$ cat src/rtl/rom_arb_pkg.sv
// rtl/rom_arb_pkg.sv - shared types and constants for rom_arbiter
package rom_arb_pkg;

  typedef enum logic {
    PORT_IF = 1'b0,
    PORT_LS = 1'b1
  } port_e;

  localparam logic [31:0] NOP_INSN       = 32'h0000_0013;
  localparam int          ROM_AW_DEFAULT = 9;

  typedef struct packed {
    logic  valid;
    port_e port;
    logic  err;
  } issue_t;

  function automatic port_e other_port(input port_e p);
    return (p == PORT_IF) ? PORT_LS : PORT_IF;
  endfunction

endpackage

$ cat src/rtl/rom_arb_rsp_slot.sv
// rtl/rom_arb_rsp_slot.sv - per-requester response hold slot and response mux
module rom_arb_rsp_slot
  import rom_arb_pkg::*;
(
  input  logic        clka,
  input  logic        rsta,
  input  logic        issue_hit,
  input  logic        issue_err,
  input  logic [31:0] rom_douta,
  input  logic        rready,
  output logic        rvalid,
  output logic [31:0] rdata,
  output logic        err,
  output logic        full
);

  logic        full_q;
  logic [31:0] hold_data;
  logic        hold_err;
  logic [31:0] fresh_data;

  // Error responses never expose ROM data.
  assign fresh_data = issue_err ? NOP_INSN : rom_douta;
  assign full       = full_q;

  always_ff @(posedge clka or posedge rsta) begin
    if (rsta) begin
      full_q    <= 1'b0;
      hold_data <= NOP_INSN;
      hold_err  <= 1'b0;
    end else if (full_q) begin
      if (rready) full_q <= 1'b0;
    end else if (issue_hit && !rready) begin
      full_q    <= 1'b1;
      hold_data <= fresh_data;
      hold_err  <= issue_err;
    end
  end

  always_comb begin
    rvalid = 1'b0;
    rdata  = NOP_INSN;
    err    = 1'b0;
    if (full_q) begin
      rvalid = 1'b1;
      rdata  = hold_data;
      err    = hold_err;
    end else if (issue_hit) begin
      rvalid = 1'b1;
      rdata  = fresh_data;
      err    = issue_err;
    end
  end

endmodule

$ cat src/rtl/rom_arbiter.sv
// rtl/rom_arbiter.sv - IF/LS arbiter for the shared instruction ROM
// ROM_ARBITER_RR_EN selects round-robin ties; otherwise LS wins ties.
module rom_arbiter
  import rom_arb_pkg::*;
#(
  parameter int          ROM_AW   = ROM_AW_DEFAULT,
  parameter logic [31:0] ROM_BASE = 32'h0000_0000
) (
  input  logic              clka,
  input  logic              rsta,
  input  logic              if_req,
  input  logic [31:0]       if_addr,
  output logic              if_gnt,
  output logic              if_rvalid,
  output logic [31:0]       if_rdata,
  output logic              if_err,
  input  logic              if_rready,
  input  logic              ls_req,
  input  logic [31:0]       ls_addr,
  output logic              ls_gnt,
  output logic              ls_rvalid,
  output logic [31:0]       ls_rdata,
  output logic              ls_err,
  input  logic              ls_rready,
  output logic [ROM_AW-1:0] rom_addra,
  input  logic [31:0]       rom_douta
);

  issue_t      issue_q;
  logic        if_hit, ls_hit, if_full, ls_full;
  logic        if_elig, ls_elig, if_bad, ls_bad;
  logic [31:2] if_off, ls_off;
  port_e       tie_port;

  // The window base is word aligned, so offsets are computed on word bits only.
  assign if_off = if_addr[31:2] - ROM_BASE[31:2];
  assign ls_off = ls_addr[31:2] - ROM_BASE[31:2];
  assign if_bad = (|if_addr[1:0]) || (|if_off[31:ROM_AW+2]);
  assign ls_bad = (|ls_addr[1:0]) || (|ls_off[31:ROM_AW+2]);

  assign if_hit = issue_q.valid && (issue_q.port == PORT_IF);
  assign ls_hit = issue_q.valid && (issue_q.port == PORT_LS);

  assign if_elig = if_req && !if_full && !(if_hit && !if_rready);
  assign ls_elig = ls_req && !ls_full && !(ls_hit && !ls_rready);

`ifdef ROM_ARBITER_RR_EN
  port_e last_q;

  assign tie_port = other_port(last_q);

  always_ff @(posedge clka or posedge rsta) begin
    if (rsta)                 last_q <= PORT_LS;
    else if (if_gnt || ls_gnt) last_q <= ls_gnt ? PORT_LS : PORT_IF;
  end
`else
  assign tie_port = PORT_LS;
`endif

  assign if_gnt = !rsta && if_elig && (!ls_elig || tie_port == PORT_IF);
  assign ls_gnt = !rsta && ls_elig && (!if_elig || tie_port == PORT_LS);

  assign rom_addra = if_gnt ? if_off[ROM_AW+1:2] :
                     ls_gnt ? ls_off[ROM_AW+1:2] : '0;

  always_ff @(posedge clka or posedge rsta) begin
    if (rsta) begin
      issue_q <= '0;
    end else begin
      issue_q.valid <= if_gnt || ls_gnt;
      issue_q.port  <= ls_gnt ? PORT_LS : PORT_IF;
      issue_q.err   <= ls_gnt ? ls_bad : if_bad;
    end
  end

  rom_arb_rsp_slot u_if_slot (
    .clka      (clka),
    .rsta      (rsta),
    .issue_hit (if_hit),
    .issue_err (issue_q.err),
    .rom_douta (rom_douta),
    .rready    (if_rready),
    .rvalid    (if_rvalid),
    .rdata     (if_rdata),
    .err       (if_err),
    .full      (if_full)
  );

  rom_arb_rsp_slot u_ls_slot (
    .clka      (clka),
    .rsta      (rsta),
    .issue_hit (ls_hit),
    .issue_err (issue_q.err),
    .rom_douta (rom_douta),
    .rready    (ls_rready),
    .rvalid    (ls_rvalid),
    .rdata     (ls_rdata),
    .err       (ls_err),
    .full      (ls_full)
  );

endmodule

$ cat config.mk
export PLATFORM = ihp-sg13g2
export DESIGN_NAME = rom_arbiter
export DESIGN_NICKNAME = d
export VERILOG_FILES = /design/src/rtl/rom_arb_pkg.sv /design/src/rtl/rom_arb_rsp_slot.sv /design/src/rtl/rom_arbiter.sv
export SDC_FILE = /design/constraint.sdc
export NUM_CORES = 1
export LEC_CHECK = 0
export BUFFER_PORTS_ARGS = -buffer_cell sg13g2_buf_2
export CORE_MARGIN = 35
export CORE_UTILIZATION = 51
export CTS_CLUSTER_SIZE = 6
export DETAILED_ROUTE_END_ITERATION = 7
export GPL_ROUTABILITY_DRIVEN = 0
export PLACE_DENSITY = 0.82
export SLEW_MARGIN = 40
export SYNTH_ARGS = -nofsm -noshare
export SYNTH_HDL_FRONTEND = slang
export SYNTH_HIERARCHICAL = 1
export SYNTH_SLANG_ARGS = --single-unit
$ cat constraint.sdc
create_clock -name clka -period 1.2 [get_ports clka]
set_input_delay 0.24 -clock clka [delete_from_list [all_inputs] [get_ports clka]]
set_output_delay 0.24 -clock clka [all_outputs]
set_load 0.01 [all_outputs]
==> out/qor_table.md, run 1 <==
| Quantity | Value |
|---|---|
| Detailed-placement wirelength estimate | 19.6 mm |
| CP Launch Point | issue_q[1]$_DFF_PP0_ |
| Share of total power in combinational logic | 0.110 |
| Worst hold path cell count | 2 |
| Ratio of total power to cell area | 506 mW/mm^2 |
| Count of input and output buffers | 180 |
| Count of routing violations after the opening detailed-route iteration | 300 |
| Number of routed nets with antenna violations | 0 |
| Final Setup Violations | 78 |
| FMAX | 648 MHz |
| Max Fanout on Critical Path | 8 |
| Sequential-to-total area share from yosys stat | 0.448 |
| Final cycle utilization of the critical path | 1.29 |
| Worst-case hold slack | 0.0472 ns |
| Reg-to-reg critical path startpoint | issue_q[1]$_DFF_PP0_ |
| DRC errors left | 0 |
| Total congestion overflow | 0 |
| Max cap viols | 0 |
| Final hold violations | 0 |
| Total die area | 0.0374 mm^2 |
| Violations in the final reports | fanout limit, setup timing |
| Total track usage | 0.0862 |
| Worst slew slack as a fraction of its limit | 0.908 |
| Via count of the first global-routing pass | 4,563 |
| Area of the mapped netlist | 0.00776 mm^2 |
| Overall die height | 193 um |
| Unrepaired setup endpoints after global routing | true |
| FF-to-FF path depth | 8 |
| Proportion of power drawn by flip-flops and latches | 0.593 |
| Clk network pwr share | 0.298 |
| Category of the most critical setup path | reg2out |
| Number of warnings reported in the yosys synthesis log | 5 |
| Starting density of the core | 0.539 |
| Share of layout cells above drive strength 1 | 0.422 |
| Number of antenna violations at the first check in global routing | 0 |
| P&R area growth vs syn | 44.7% |
| Final worst path period need | 1.54 ns |
| Clock Sink Count | 71 |
| Most common cell after layout, fill and taps aside | sg13g2_buf_2 |
| Least-Margin Pin Slew | 0.232 ns |
| Worst Slack Setup Final | -0.343 ns |
| Number of max-fanout violations in the final report | 1 |
| Final layout net count | 868 |
| Total area of sequential cells | 0.00349 mm^2 |
| Design Power | 5.68 mW |
| Clock transition at path regs | 0.03 ns |
| Post-detailed-routing wire length | 25.1 mm |
| Latest clock arrival within the worst-skew pair | 0.33 ns |
| Setup slack after placement | -0.153 ns |
| Startpoint of the tightest hold check path | if_rready |
| Switching share of power | 0.173 |
| TritonCTS buffer count | 17 |
| Count of distinct cell types in the synthesized netlist | 24 |
| Gate count after technology mapping | 498 |
| Switching power summed over all nets | 0.985 mW |
| Number of pins with negative max-slew slack in the final report | 0 |
| Detailed-router iteration count before antenna repair | 4 |
| Class of the tightest hold or removal check | in2reg |
| Clk root buf | sg13g2_buf_4 |
| Layout Skew | 0.00325 ns |
| Number of H-tree levels | 4 |
| CP required | 0.96 ns |
| Largest net degree at the start of global routing | 17 |
| Buffers from clock root to sink, at most | 2 |
| Ratio of routed vias to standard cells | 5.95 |
| Tapcells inserted | 0 |
| Outcome | finished with violations |
| Core footprint | 0.0144 mm^2 |
| Endpoint type of the worst setup path | output pin |
| Internal Power | 4.69 mW |
| VDD IR max | 0.00832 V |
| Number of top-level pins | 181 |
| Routed WL per cell | 32.5 um |
| Width of the chip | 193 um |
| Number of nets in the synthesized netlist | 600 |
| Arrival time worst endpoint | 1.30 ns |
| Reported leakage power | 311 nW |
| Wire length of the first global-routing pass | 35.2 mm |
| Via count | 4,599 |
| CTS tree | built |
| Area used by multi-input combinational logic | 0.00403 mm^2 |
| Critical path launch point type | flip-flop |
| Highest-count cells in the layout ignoring fill and taps | 199 x sg13g2_buf_2, 73 x sg13g2_nand2_1, 70 x sg13g2_o21ai_1, 66 x sg13g2_mux2_1, 66 x sg13g2_dfrbpq_1 |
| Dominant register cell in the synthesized netlist | sg13g2_dfrbpq_1 |
| Standard-cell row count | 31 |
| Number of antenna cells inserted | 0 |
| Average size of a mapped cell | 15.6 um^2 |
| Filler instances | 554 |
| Total of flip-flops plus latches after synthesis | 71 |
final timing paths:
check / endpoint / slack (ns)
max in group asynchronous: u_ls_slot/hold_data[14]$_DFFE_PP0P_ / 0.65
worst min register to register: u_ls_slot/hold_data[22]$_DFFE_PP0P_ / 0.32
worst min-delay path: u_if_slot/full$_DFF_PP0_ / 0.05
min in group asynchronous: u_if_slot/hold_data[1]$_DFFE_PP1P_ / 0.21
worst max register to register: u_ls_slot/hold_data[5]$_DFFE_PP0P_ / 0
worst max-delay path: ls_rdata[31] / -0.34
state kept, by name (all words and copies together), names as in the netlist:
name / count
u_ls_slot/hold_data: 32
u_if_slot/full: 1
u_ls_slot/full: 1
u_if_slot/hold_err: 1
issue_q: 3
u_if_slot/hold_data: 32
u_ls_slot/hold_err: 1
area by class of cell:
type | instances | area share
Clock buffer | 17 | 0.0349
Clock inverter | 9 | 0.00436
Inverter | 15 | 0.00743
Multi-Input combinational cell | 376 | 0.359
Sequential cell | 71 | 0.311
Timing Repair Buffer | 285 | 0.284
power by group through the flow:
stage                     Sequential (mW)  Clock (mW)  Combinational [mW]
final                                3.36        1.69               0.622
after floorplan                      3.37           0               0.287
after CTS                            3.36        1.70               0.595
after detailed placement             3.39           0               0.560
after global routing                 3.37        1.80               0.660
after global placement               3.39           0               0.540
critical path: stages, from the launching register on:
cell	delay (ns)
sg13g2_dfrbpq_2	0.20
sg13g2_and2_1	0.11
sg13g2_nor2b_2	0.15
sg13g2_buf_8	0.12
sg13g2_buf_16	0.08
sg13g2_buf_1	0.07
sg13g2_nand2_2	0.04
sg13g2_o21ai_1	0.09
sg13g2_buf_2	0.10
repair_timing:
item                       in CTS  in global routing
hold buffers                    0                  0
setup buffers                  15                  9
pin swaps                      47                 32
resized for setup             101                 21
setup endpoints to repair      79                 79
kinds of logic (layout without fill, tap and decap cells):
| kind of cell | Yosys count | count (layout) | share of synthesized area |
|---|---|---|---|
| simple gates | 234 | 234 | 0.248 |
| compound gates | 76 | 76 | 0.0902 |
| flops | 71 | 71 | 0.448 |
| mux | 66 | 66 | 0.154 |
| buf+inv | 51 | 326 | 0.0594 |
synthesized netlist by cell type, types with 2 or more instances:
cell type	count	area share
sg13g2_a22oi_1	6	0.0084
sg13g2_buf_2	7	0.0082
sg13g2_nor2_1	13	0.012
sg13g2_nor2_2	2	0.0028
sg13g2_nor4_1	10	0.014
sg13g2_nor2b_2	2	0.0033
sg13g2_nor2b_1	63	0.074
sg13g2_dfrbpq_1	71	0.45
sg13g2_nand2b_2	2	0.0037
sg13g2_o21ai_1	70	0.082
sg13g2_nand4_1	3	0.0042
sg13g2_nor3_1	3	0.0035
sg13g2_buf_8	6	0.018
sg13g2_mux2_1	66	0.15
sg13g2_inv_1	15	0.011
sg13g2_nand2_1	129	0.12
sg13g2_buf_1	22	0.021
sg13g2_or2_1	2	0.0023
layer usage:
layer / global-route usage / vias to the layer above / routed length [um]
Metal1: - / 2262 / -
Metal2: 0.206 / 2167 / 12400
Metal3: 0.143 / 164 / 11600
Metal4: 0.00271 / 6 / 1120
Metal5: 0 / - / 38
metrics by stage:
| stage | cells | instance area [um^2] | TNS [ns] | util |
|---|---|---|---|---|
| after global placement | 725 | 9890 | -0.0751 | 0.687 |
| after CTS | 765 | 11100 | -20.86 | 0.768 |
| after detailed placement | 725 | 9890 | -1.17 | 0.687 |
| after floorplan | 498 | 7760 | 0 | - |
| after global routing | 773 | 11200 | -27.40 | 0.780 |
| final | 773 | 11200 | -20.84 | 0.780 |
No activity file was read; power rests on OpenSTA's default activity.
==> run 2: changes to the inputs <==
- CORE_ASPECT_RATIO: not set -> 1.75
- CORE_UTILIZATION: 51 -> 52
- CTS_BUF_LIST: not set -> sg13g2_buf_4 sg13g2_buf_8
- PLACE_DENSITY: 0.82 -> 0.93
==> out/qor_table.md, run 2 (same netlist as run 1, synthesis figures left out) <==
| Quantity | Value | Change |
|---|---|---|
| Highest-count cells in the layout ignoring fill and taps | 199 x sg13g2_buf_2, 78 x sg13g2_nand2_1, 70 x sg13g2_o21ai_1, 68 x sg13g2_dfrbpq_1, 66 x sg13g2_mux2_1 | was 199 x sg13g2_buf_2, 73 x sg13g2_nand2_1, 70 x sg13g2_o21ai_1, 66 x sg13g2_mux2_1, 66 x sg13g2_dfrbpq_1 |
| Overall die height | 232 um | was 193 um |
| Number of top-level pins | 181 | unchanged |
| Crit path capture | if_rdata[30] | was ls_rdata[31] |
| Ratio of routed vias to standard cells | 6.18 | was 5.95 |
| Number of pins with negative max-slew slack in the final report | 0 | unchanged |
| CTS tree | built | unchanged |
| Worst slew slack as a fraction of its limit | 0.920 | was 0.908 |
| Sum Neg Setup Slack | -13.63 ns | was -20.84 ns |
| Clock Sink Count | 71 | unchanged |
| Endpoint type of the worst setup path | output pin | unchanged |
| Ratio of total power to cell area | 510 mW/mm^2 | was 506 mW/mm^2 |
| Violations in the final reports | fanout limit, setup timing | unchanged |
| Routed WL per cell | 33.1 um | was 32.5 um |
| Number of antenna cells inserted | 0 | unchanged |
| Post-detailed-routing wire length | 25.8 mm | was 25.1 mm |
| Total congestion overflow | 0 | unchanged |
| Critical path launch point type | flip-flop | unchanged |
| Via count of the first global-routing pass | 4,445 | was 4,563 |
| Number of max-fanout violations in the final report | 1 | unchanged |
| Via count | 4,800 | was 4,599 |
| Final cycle utilization of the critical path | 1.21 | was 1.29 |
| Wire length of the first global-routing pass | 36.0 mm | was 35.2 mm |
| Max Fanout on Critical Path | 4 | was 8 |
| Most common cell after layout, fill and taps aside | sg13g2_buf_2 | unchanged |
| Standard-cell row count | 42 | was 31 |
| Starting density of the core | 0.530 | was 0.539 |
| Count of input and output buffers | 180 | unchanged |
| Core footprint | 0.0146 mm^2 | was 0.0144 mm^2 |
| Reported leakage power | 329 nW | was 311 nW |
| Share of layout cells above drive strength 1 | 0.403 | was 0.422 |
| Setup slack after placement | -0.0925 ns | was -0.153 ns |
| Register-to-register setup slack | -0.21 ns | was 0 ns |
| Largest net degree at the start of global routing | 17 | unchanged |
| Total track usage | 0.0889 | was 0.0862 |
| Capturing point of the worst reg2reg path | issue_q[2]$_DFF_PP0_ | was u_ls_slot/hold_data[5]$_DFFE_PP0P_ |
| CP required | 0.96 ns | about the same |
| Number of routed nets with antenna violations | 0 | unchanged |
| Number of antenna violations at the first check in global routing | 0 | unchanged |
| Layout Skew | 0.00364 ns | was 0.00325 ns |
| TritonCTS buffer count | 17 | unchanged |
| Number of H-tree levels | 4 | unchanged |
| Tapcells inserted | 0 | unchanged |
| Detailed-placement wirelength estimate | 20.4 mm | was 19.6 mm |
| Clk root buf | sg13g2_buf_8 | was sg13g2_buf_4 |
| Category of the most critical setup path | reg2out | unchanged |
| Count of routing violations after the opening detailed-route iteration | 430 | was 300 |
| Least-Margin Pin Slew | 0.200 ns | was 0.232 ns |
| Final layout net count | 872 | was 868 |
| Outcome | finished with violations | unchanged |
| DRC errors left | 0 | unchanged |
| Reg-to-reg critical path startpoint | issue_q[2]$_DFF_PP0_ | was issue_q[1]$_DFF_PP0_ |
| FF-to-FF path depth | 15 | was 8 |
| VDD IR max | 0.00972 V | was 0.00832 V |
| Clock transition at path regs | 0.03 ns | about the same |
| Width of the chip | 162 um | was 193 um |
| Latest clock arrival within the worst-skew pair | 0.23 ns | was 0.33 ns |
| Layout Utilization | 0.761 | was 0.780 |
| Arrival time worst endpoint | 1.22 ns | was 1.30 ns |
| Hold bufs inserted after CTS | 0 | unchanged |
| CP Launch Point | issue_q[2]$_DFF_PP0_ | was issue_q[1]$_DFF_PP0_ |
| FMAX | 687 MHz | was 648 MHz |
| P&R area growth vs syn | 43.4% | was 44.7% |
| Largest registers ranked by flip-flop count | u_if_slot/hold_data (32), u_ls_slot/hold_data (32), issue_q (3) | unchanged |
| Final hold violations | 0 | unchanged |
| Total die area | 0.0376 mm^2 | was 0.0374 mm^2 |
| Buffers from clock root to sink, at most | 2 | unchanged |
| Final Setup Violations | 75 | was 78 |
| Worst Slack Setup Final | -0.256 ns | was -0.343 ns |
| Unrepaired setup endpoints after global routing | true | unchanged |
| Detailed-router iteration count before antenna repair | 5 | was 4 |
| Final worst path period need | 1.46 ns | was 1.54 ns |
| Class of the tightest hold or removal check | in2reg | unchanged |
| Max cap viols | 0 | unchanged |
| Worst-case hold slack | 0.155 ns | was 0.0472 ns |
| Design Power | 5.68 mW | about the same |
[run 2: cell count changes in the layout (fill, tap and decap cells not counted)]
cell,previous run,this run
sg13g2_inv_8,0,1
sg13g2_dfrbpq_2,5,3
sg13g2_nand2_2,56,51
sg13g2_inv_2,1,0
sg13g2_nand2_1,73,78
sg13g2_dfrbpq_1,66,68
sg13g2_buf_4,4,6
sg13g2_buf_8,47,39
sg13g2_buf_1,46,56
[run 2: worst min-delay path by stage]
stage | slack, ns | cells past startpoint | from | end
2_1_floorplan | 0.29 | 1 | if_rready | u_if_slot/full$_DFF_PP0_
3_3_place_gp | 0.31 | 1 | u_ls_slot/hold_data[3]$_DFFE_PP0P_ | u_ls_slot/hold_data[3]$_DFFE_PP0P_
3_5_place_dp | 0.31 | 1 | u_ls_slot/hold_data[25]$_DFFE_PP0P_ | u_ls_slot/hold_data[25]$_DFFE_PP0P_
4_1_cts | 0.13 | 2 | if_rready | u_if_slot/full$_DFF_PP0_
5_1_grt | 0.13 | 2 | if_rready | u_if_slot/full$_DFF_PP0_
6_report | 0.16 | 2 | if_rready | u_if_slot/full$_DFF_PP0_
[run 2: what timing repair did]
item                       4_1_cts  5_1_grt
gates resized for setup         74       36
pin swaps                       39       36
setup buffers                   17       15
gates cloned                     0        0
setup endpoints to repair       84      103
[run 2: cell type report]
class	instances	area, um^2
inverters	15	94.3
multi-input cells	376	4010
clock inverters	9	49.0
clock buffers	17	401
flip-flops and latches	71	3480
repair buffers	289	3090
fillers	568	3500
[run 2: worst max-delay path, stage by stage (launching register included)]
cell	delay, ns
sg13g2_dfrbpq_1	0.19
sg13g2_nor2b_2	0.13
sg13g2_nor2b_2	0.16
sg13g2_buf_8	0.11
sg13g2_buf_8	0.07
sg13g2_nand2_2	0.05
sg13g2_o21ai_1	0.14
sg13g2_buf_2	0.13
[run 2: power breakdown]
group          switching [mW]  total [mW]  internal (mW)
clock network           0.656        1.71           1.05
registers              0.0382        3.36           3.33
logic                   0.275       0.608          0.333
[run 2: metal layers]
layer / GRT usage / wire length (um)
Metal2: 0.231 / 13100
Metal3: 0.131 / 10900
Metal4: 0.00395 / 1700
Metal5: 0 / 64
[run 2: through the flow]
stage | cells | area [um^2]
floorplan | 498 | 7760
global placement | 723 | 9890
detailed placement | 723 | 9890
CTS | 766 | 10900
global route | 777 | 11100
finish | 777 | 11100
==> run 3: changes to the inputs <==
- CELL_PAD_IN_SITES_DETAIL_PLACEMENT: not set -> 0
- CELL_PAD_IN_SITES_GLOBAL_PLACEMENT: not set -> 1
- CORE_UTILIZATION: 52 -> 39
- PLACE_DENSITY: 0.93 -> 0.81
==> out/qor_table.md, run 3 (same netlist as run 1, synthesis figures left out) <==
| Quantity | Value | Change |
|---|---|---|
| Total die area | 0.0453 mm^2 | was 0.0376 mm^2 |
| Cells after DPL | 726 | was 723 |
| Clock Sink Count | 71 | unchanged |
| P&R area growth vs syn | 44.6% | was 43.4% |
| Routed WL per cell | 32.0 um | was 33.1 um |
| Overall die height | 257 um | was 232 um |
| Critical path's most frequent cell | sg13g2_nor2b_2 |  |
| Reported leakage power | 591 nW | was 329 nW |
| Outcome | finished with violations | unchanged |
| Number of H-tree levels | 4 | unchanged |
| Least-Margin Pin Slew | 0.248 ns | was 0.200 ns |
| Number of routed nets with antenna violations | 0 | unchanged |
| Via count of the first global-routing pass | 4,526 | was 4,445 |
| CTS tree | built | unchanged |
| Worst Slack Setup Final | -0.254 ns | was -0.256 ns |
| Width of the chip | 177 um | was 162 um |
| TritonCTS buffer count | 17 | unchanged |
| Worst slew slack as a fraction of its limit | 0.901 | was 0.920 |
| Number of max-fanout violations in the final report | 1 | unchanged |
| Final worst path period need | 1.45 ns | was 1.46 ns |
| Class of the tightest hold or removal check | in2reg | unchanged |
| Standard-cell row count | 48 | was 42 |
| Wire length of the first global-routing pass | 35.5 mm | was 36.0 mm |
| Ratio of routed vias to standard cells | 5.70 | was 6.18 |
| Number of pins with negative max-slew slack in the final report | 0 | unchanged |
| Endpoint type of the worst setup path | output pin | unchanged |
| Count of input and output buffers | 180 | unchanged |
| GR Metal2 Demand/Resource | 0.185 | was 0.231 |
| Worst-path cell chain | nor2b_2, nor2b_2, buf_8, buf_16, nand2_2, o21ai_1, buf_2 | was nor2b_2, nor2b_2, buf_8, buf_8, nand2_2, o21ai_1, buf_2 |
| Design Power | 5.69 mW | was 5.68 mW |
| Final cycle utilization of the critical path | 1.21 | about the same |
| Number of antenna violations at the first check in global routing | 0 | unchanged |
| Total congestion overflow | 0 | unchanged |
| Core footprint | 0.0193 mm^2 | was 0.0146 mm^2 |
| Critical path launch point type | flip-flop | unchanged |
| Post-detailed-routing wire length | 25.0 mm | was 25.8 mm |
| Buffers from clock root to sink, at most | 2 | unchanged |
| Setup slack after placement | -0.0472 ns | was -0.0925 ns |
| Unrepaired setup endpoints after global routing | true | unchanged |
| Detailed-router iteration count before antenna repair | 4 | was 5 |
| Number of antenna cells inserted | 0 | unchanged |
| Combined buffer and inverter count along the critical path | 3 | unchanged |
| Kind of cell adding the most delay to the critical path | buffers and inverters | was simple AND/OR/NAND/NOR gates |
| Violations in the final reports | fanout limit, setup timing | unchanged |
| Max Fanout on Critical Path | 8 | was 4 |
| Final Setup Violations | 73 | was 75 |
| Metal4 usage in global routing | 0.00243 | was 0.00395 |
| Category of the most critical setup path | reg2out | unchanged |
| Delay contributed by the slowest stage of the critical path | 0.19 ns | about the same |
| Latest clock arrival within the worst-skew pair | 0.23 ns | about the same |
| Highest-count cells in the layout ignoring fill and taps | 186 x sg13g2_buf_2, 73 x sg13g2_nand2_1, 70 x sg13g2_o21ai_1, 68 x sg13g2_dfrbpq_1 | was 199 x sg13g2_buf_2, 78 x sg13g2_nand2_1, 70 x sg13g2_o21ai_1, 68 x sg13g2_dfrbpq_1, 66 x sg13g2_mux2_1 |
| Arrival time worst endpoint | 1.21 ns | was 1.22 ns |
| Max cap viols | 0 | unchanged |
| Via count | 4,444 | was 4,800 |
| VDD IR max | 0.00538 V | was 0.00972 V |
| Hold bufs inserted after CTS | 0 | unchanged |
| FMAX | 688 MHz | was 687 MHz |
| Largest net degree at the start of global routing | 17 | unchanged |
| CP required | 0.96 ns | about the same |
| Final layout net count | 874 | was 872 |
| Most common cell after layout, fill and taps aside | sg13g2_buf_2 | unchanged |
| Layout Skew | 0.00352 ns | was 0.00364 ns |
| Ratio of total power to cell area | 507 mW/mm^2 | was 510 mW/mm^2 |
| Tapcells inserted | 0 | unchanged |
| Largest registers ranked by flip-flop count | u_if_slot/hold_data (32), u_ls_slot/hold_data (32), issue_q (3) | unchanged |
| Number of non-filler instances in the completed layout | 779 | was 777 |
| Detailed-placement wirelength estimate | 20.7 mm | was 20.4 mm |
| Clk root buf | sg13g2_buf_8 | unchanged |
| Number of top-level pins | 181 | unchanged |
| Starting density of the core | 0.401 | was 0.530 |
| Total track usage | 0.0731 | was 0.0889 |
| DRC errors left | 0 | unchanged |
| Most crowded layer after global routing | Metal2 | unchanged |
| Count of routing violations after the opening detailed-route iteration | 234 | was 430 |
| Share of layout cells above drive strength 1 | 0.398 | was 0.403 |
| Clock transition at path regs | 0.03 ns | about the same |
| Metal3 track demand over resource in global routing | 0.113 | was 0.131 |
| Final hold violations | 0 | unchanged |
| Filler instances | 1,073 | was 568 |
| Cell with the largest stage delay on the worst path | sg13g2_dfrbpq_1 | unchanged |
| Sum Neg Setup Slack | -13.03 ns | was -13.63 ns |
-- run 3: cell types whose count changed in the layout (fill, tap and decap cells not counted), sizes merged --
cell	previous run	this run
buf	306	308
-- run 3: metal layers --
layer,part of all wire,routed length [um],vias up
Metal1,-,-,2269
Metal3,0.44,11100,103
Metal5,0.00016,4,-
Metal4,0.024,600,2
Metal2,0.53,13300,2070
-- run 3: area by class of cell --
type | instances | area (um^2) | share of cell area
multi-input combinational | 376 | 4030 | 0.359
clock buffer | 17 | 401 | 0.0357
inverter | 15 | 87.1 | 0.00776
sequential | 71 | 3480 | 0.310
timing repair buffer | 291 | 3180 | 0.283
clock inverter | 9 | 49.0 | 0.00436
-- run 3: final timing paths --
check / start / end / slack (ns) / cells after the start
max in group asynchronous: rsta / u_if_slot/hold_data[16]$_DFFE_PP0P_ / 0.48 / 3
min in group asynchronous: rsta / issue_q[1]$_DFF_PP0_ / 0.38 / 3
max: issue_q[2]$_DFF_PP0_ / if_rdata[22] / -0.25 / 7
max reg2reg: issue_q[2]$_DFF_PP0_ / issue_q[2]$_DFF_PP0_ / -0.22 / 16
min reg2reg: u_if_slot/hold_data[28]$_DFFE_PP0P_ / u_if_slot/hold_data[28]$_DFFE_PP0P_ / 0.32 / 1
min: if_rready / u_if_slot/full$_DFF_PP0_ / 0.15 / 2
-- run 3: where the power goes --
part	internal, mW	total [mW]	switching, mW
logic	0.337	0.612	0.275
clock network	1.05	1.71	0.659
registers	3.33	3.36	0.0376
total	4.71	5.69	0.971
-- run 3: through the flow --
stage	hold WS, ns	cell area, um^2	util
2_1_floorplan	0.293	7760	-
3_3_place_gp	0.309	9970	0.516
3_5_place_dp	0.309	9970	0.516
4_1_cts	0.129	11000	0.567
5_1_grt	0.114	11200	0.581
6_report	0.147	11200	0.581
-- run 3: timing repair --
| action | 4_1_cts | 5_1_grt |
|---|---|---|
| pin swaps | 40 | 31 |
| resized for setup | 62 | 37 |
| endpoints found under the hold margin | 0 | 0 |
| gates cloned | 0 | 0 |
| setup buffers | 21 | 8 |
| setup endpoints to repair | 75 | 88 |
-- run 3: worst register-to-register path, stage delays in order (launching register included) --
cell,delay [ns]
sg13g2_dfrbpq_1,0.19
sg13g2_buf_1,0.07
sg13g2_nand3b_1,0.11
sg13g2_nand2_2,0.07
sg13g2_buf_1,0.08
sg13g2_buf_1,0.07
sg13g2_buf_1,0.07
sg13g2_buf_1,0.07
sg13g2_buf_1,0.07
sg13g2_buf_1,0.07
sg13g2_buf_1,0.06
sg13g2_buf_1,0.07
sg13g2_buf_1,0.06
sg13g2_buf_1,0.06
sg13g2_buf_1,0.06
sg13g2_buf_1,0.06
sg13g2_o21ai_1,0.07
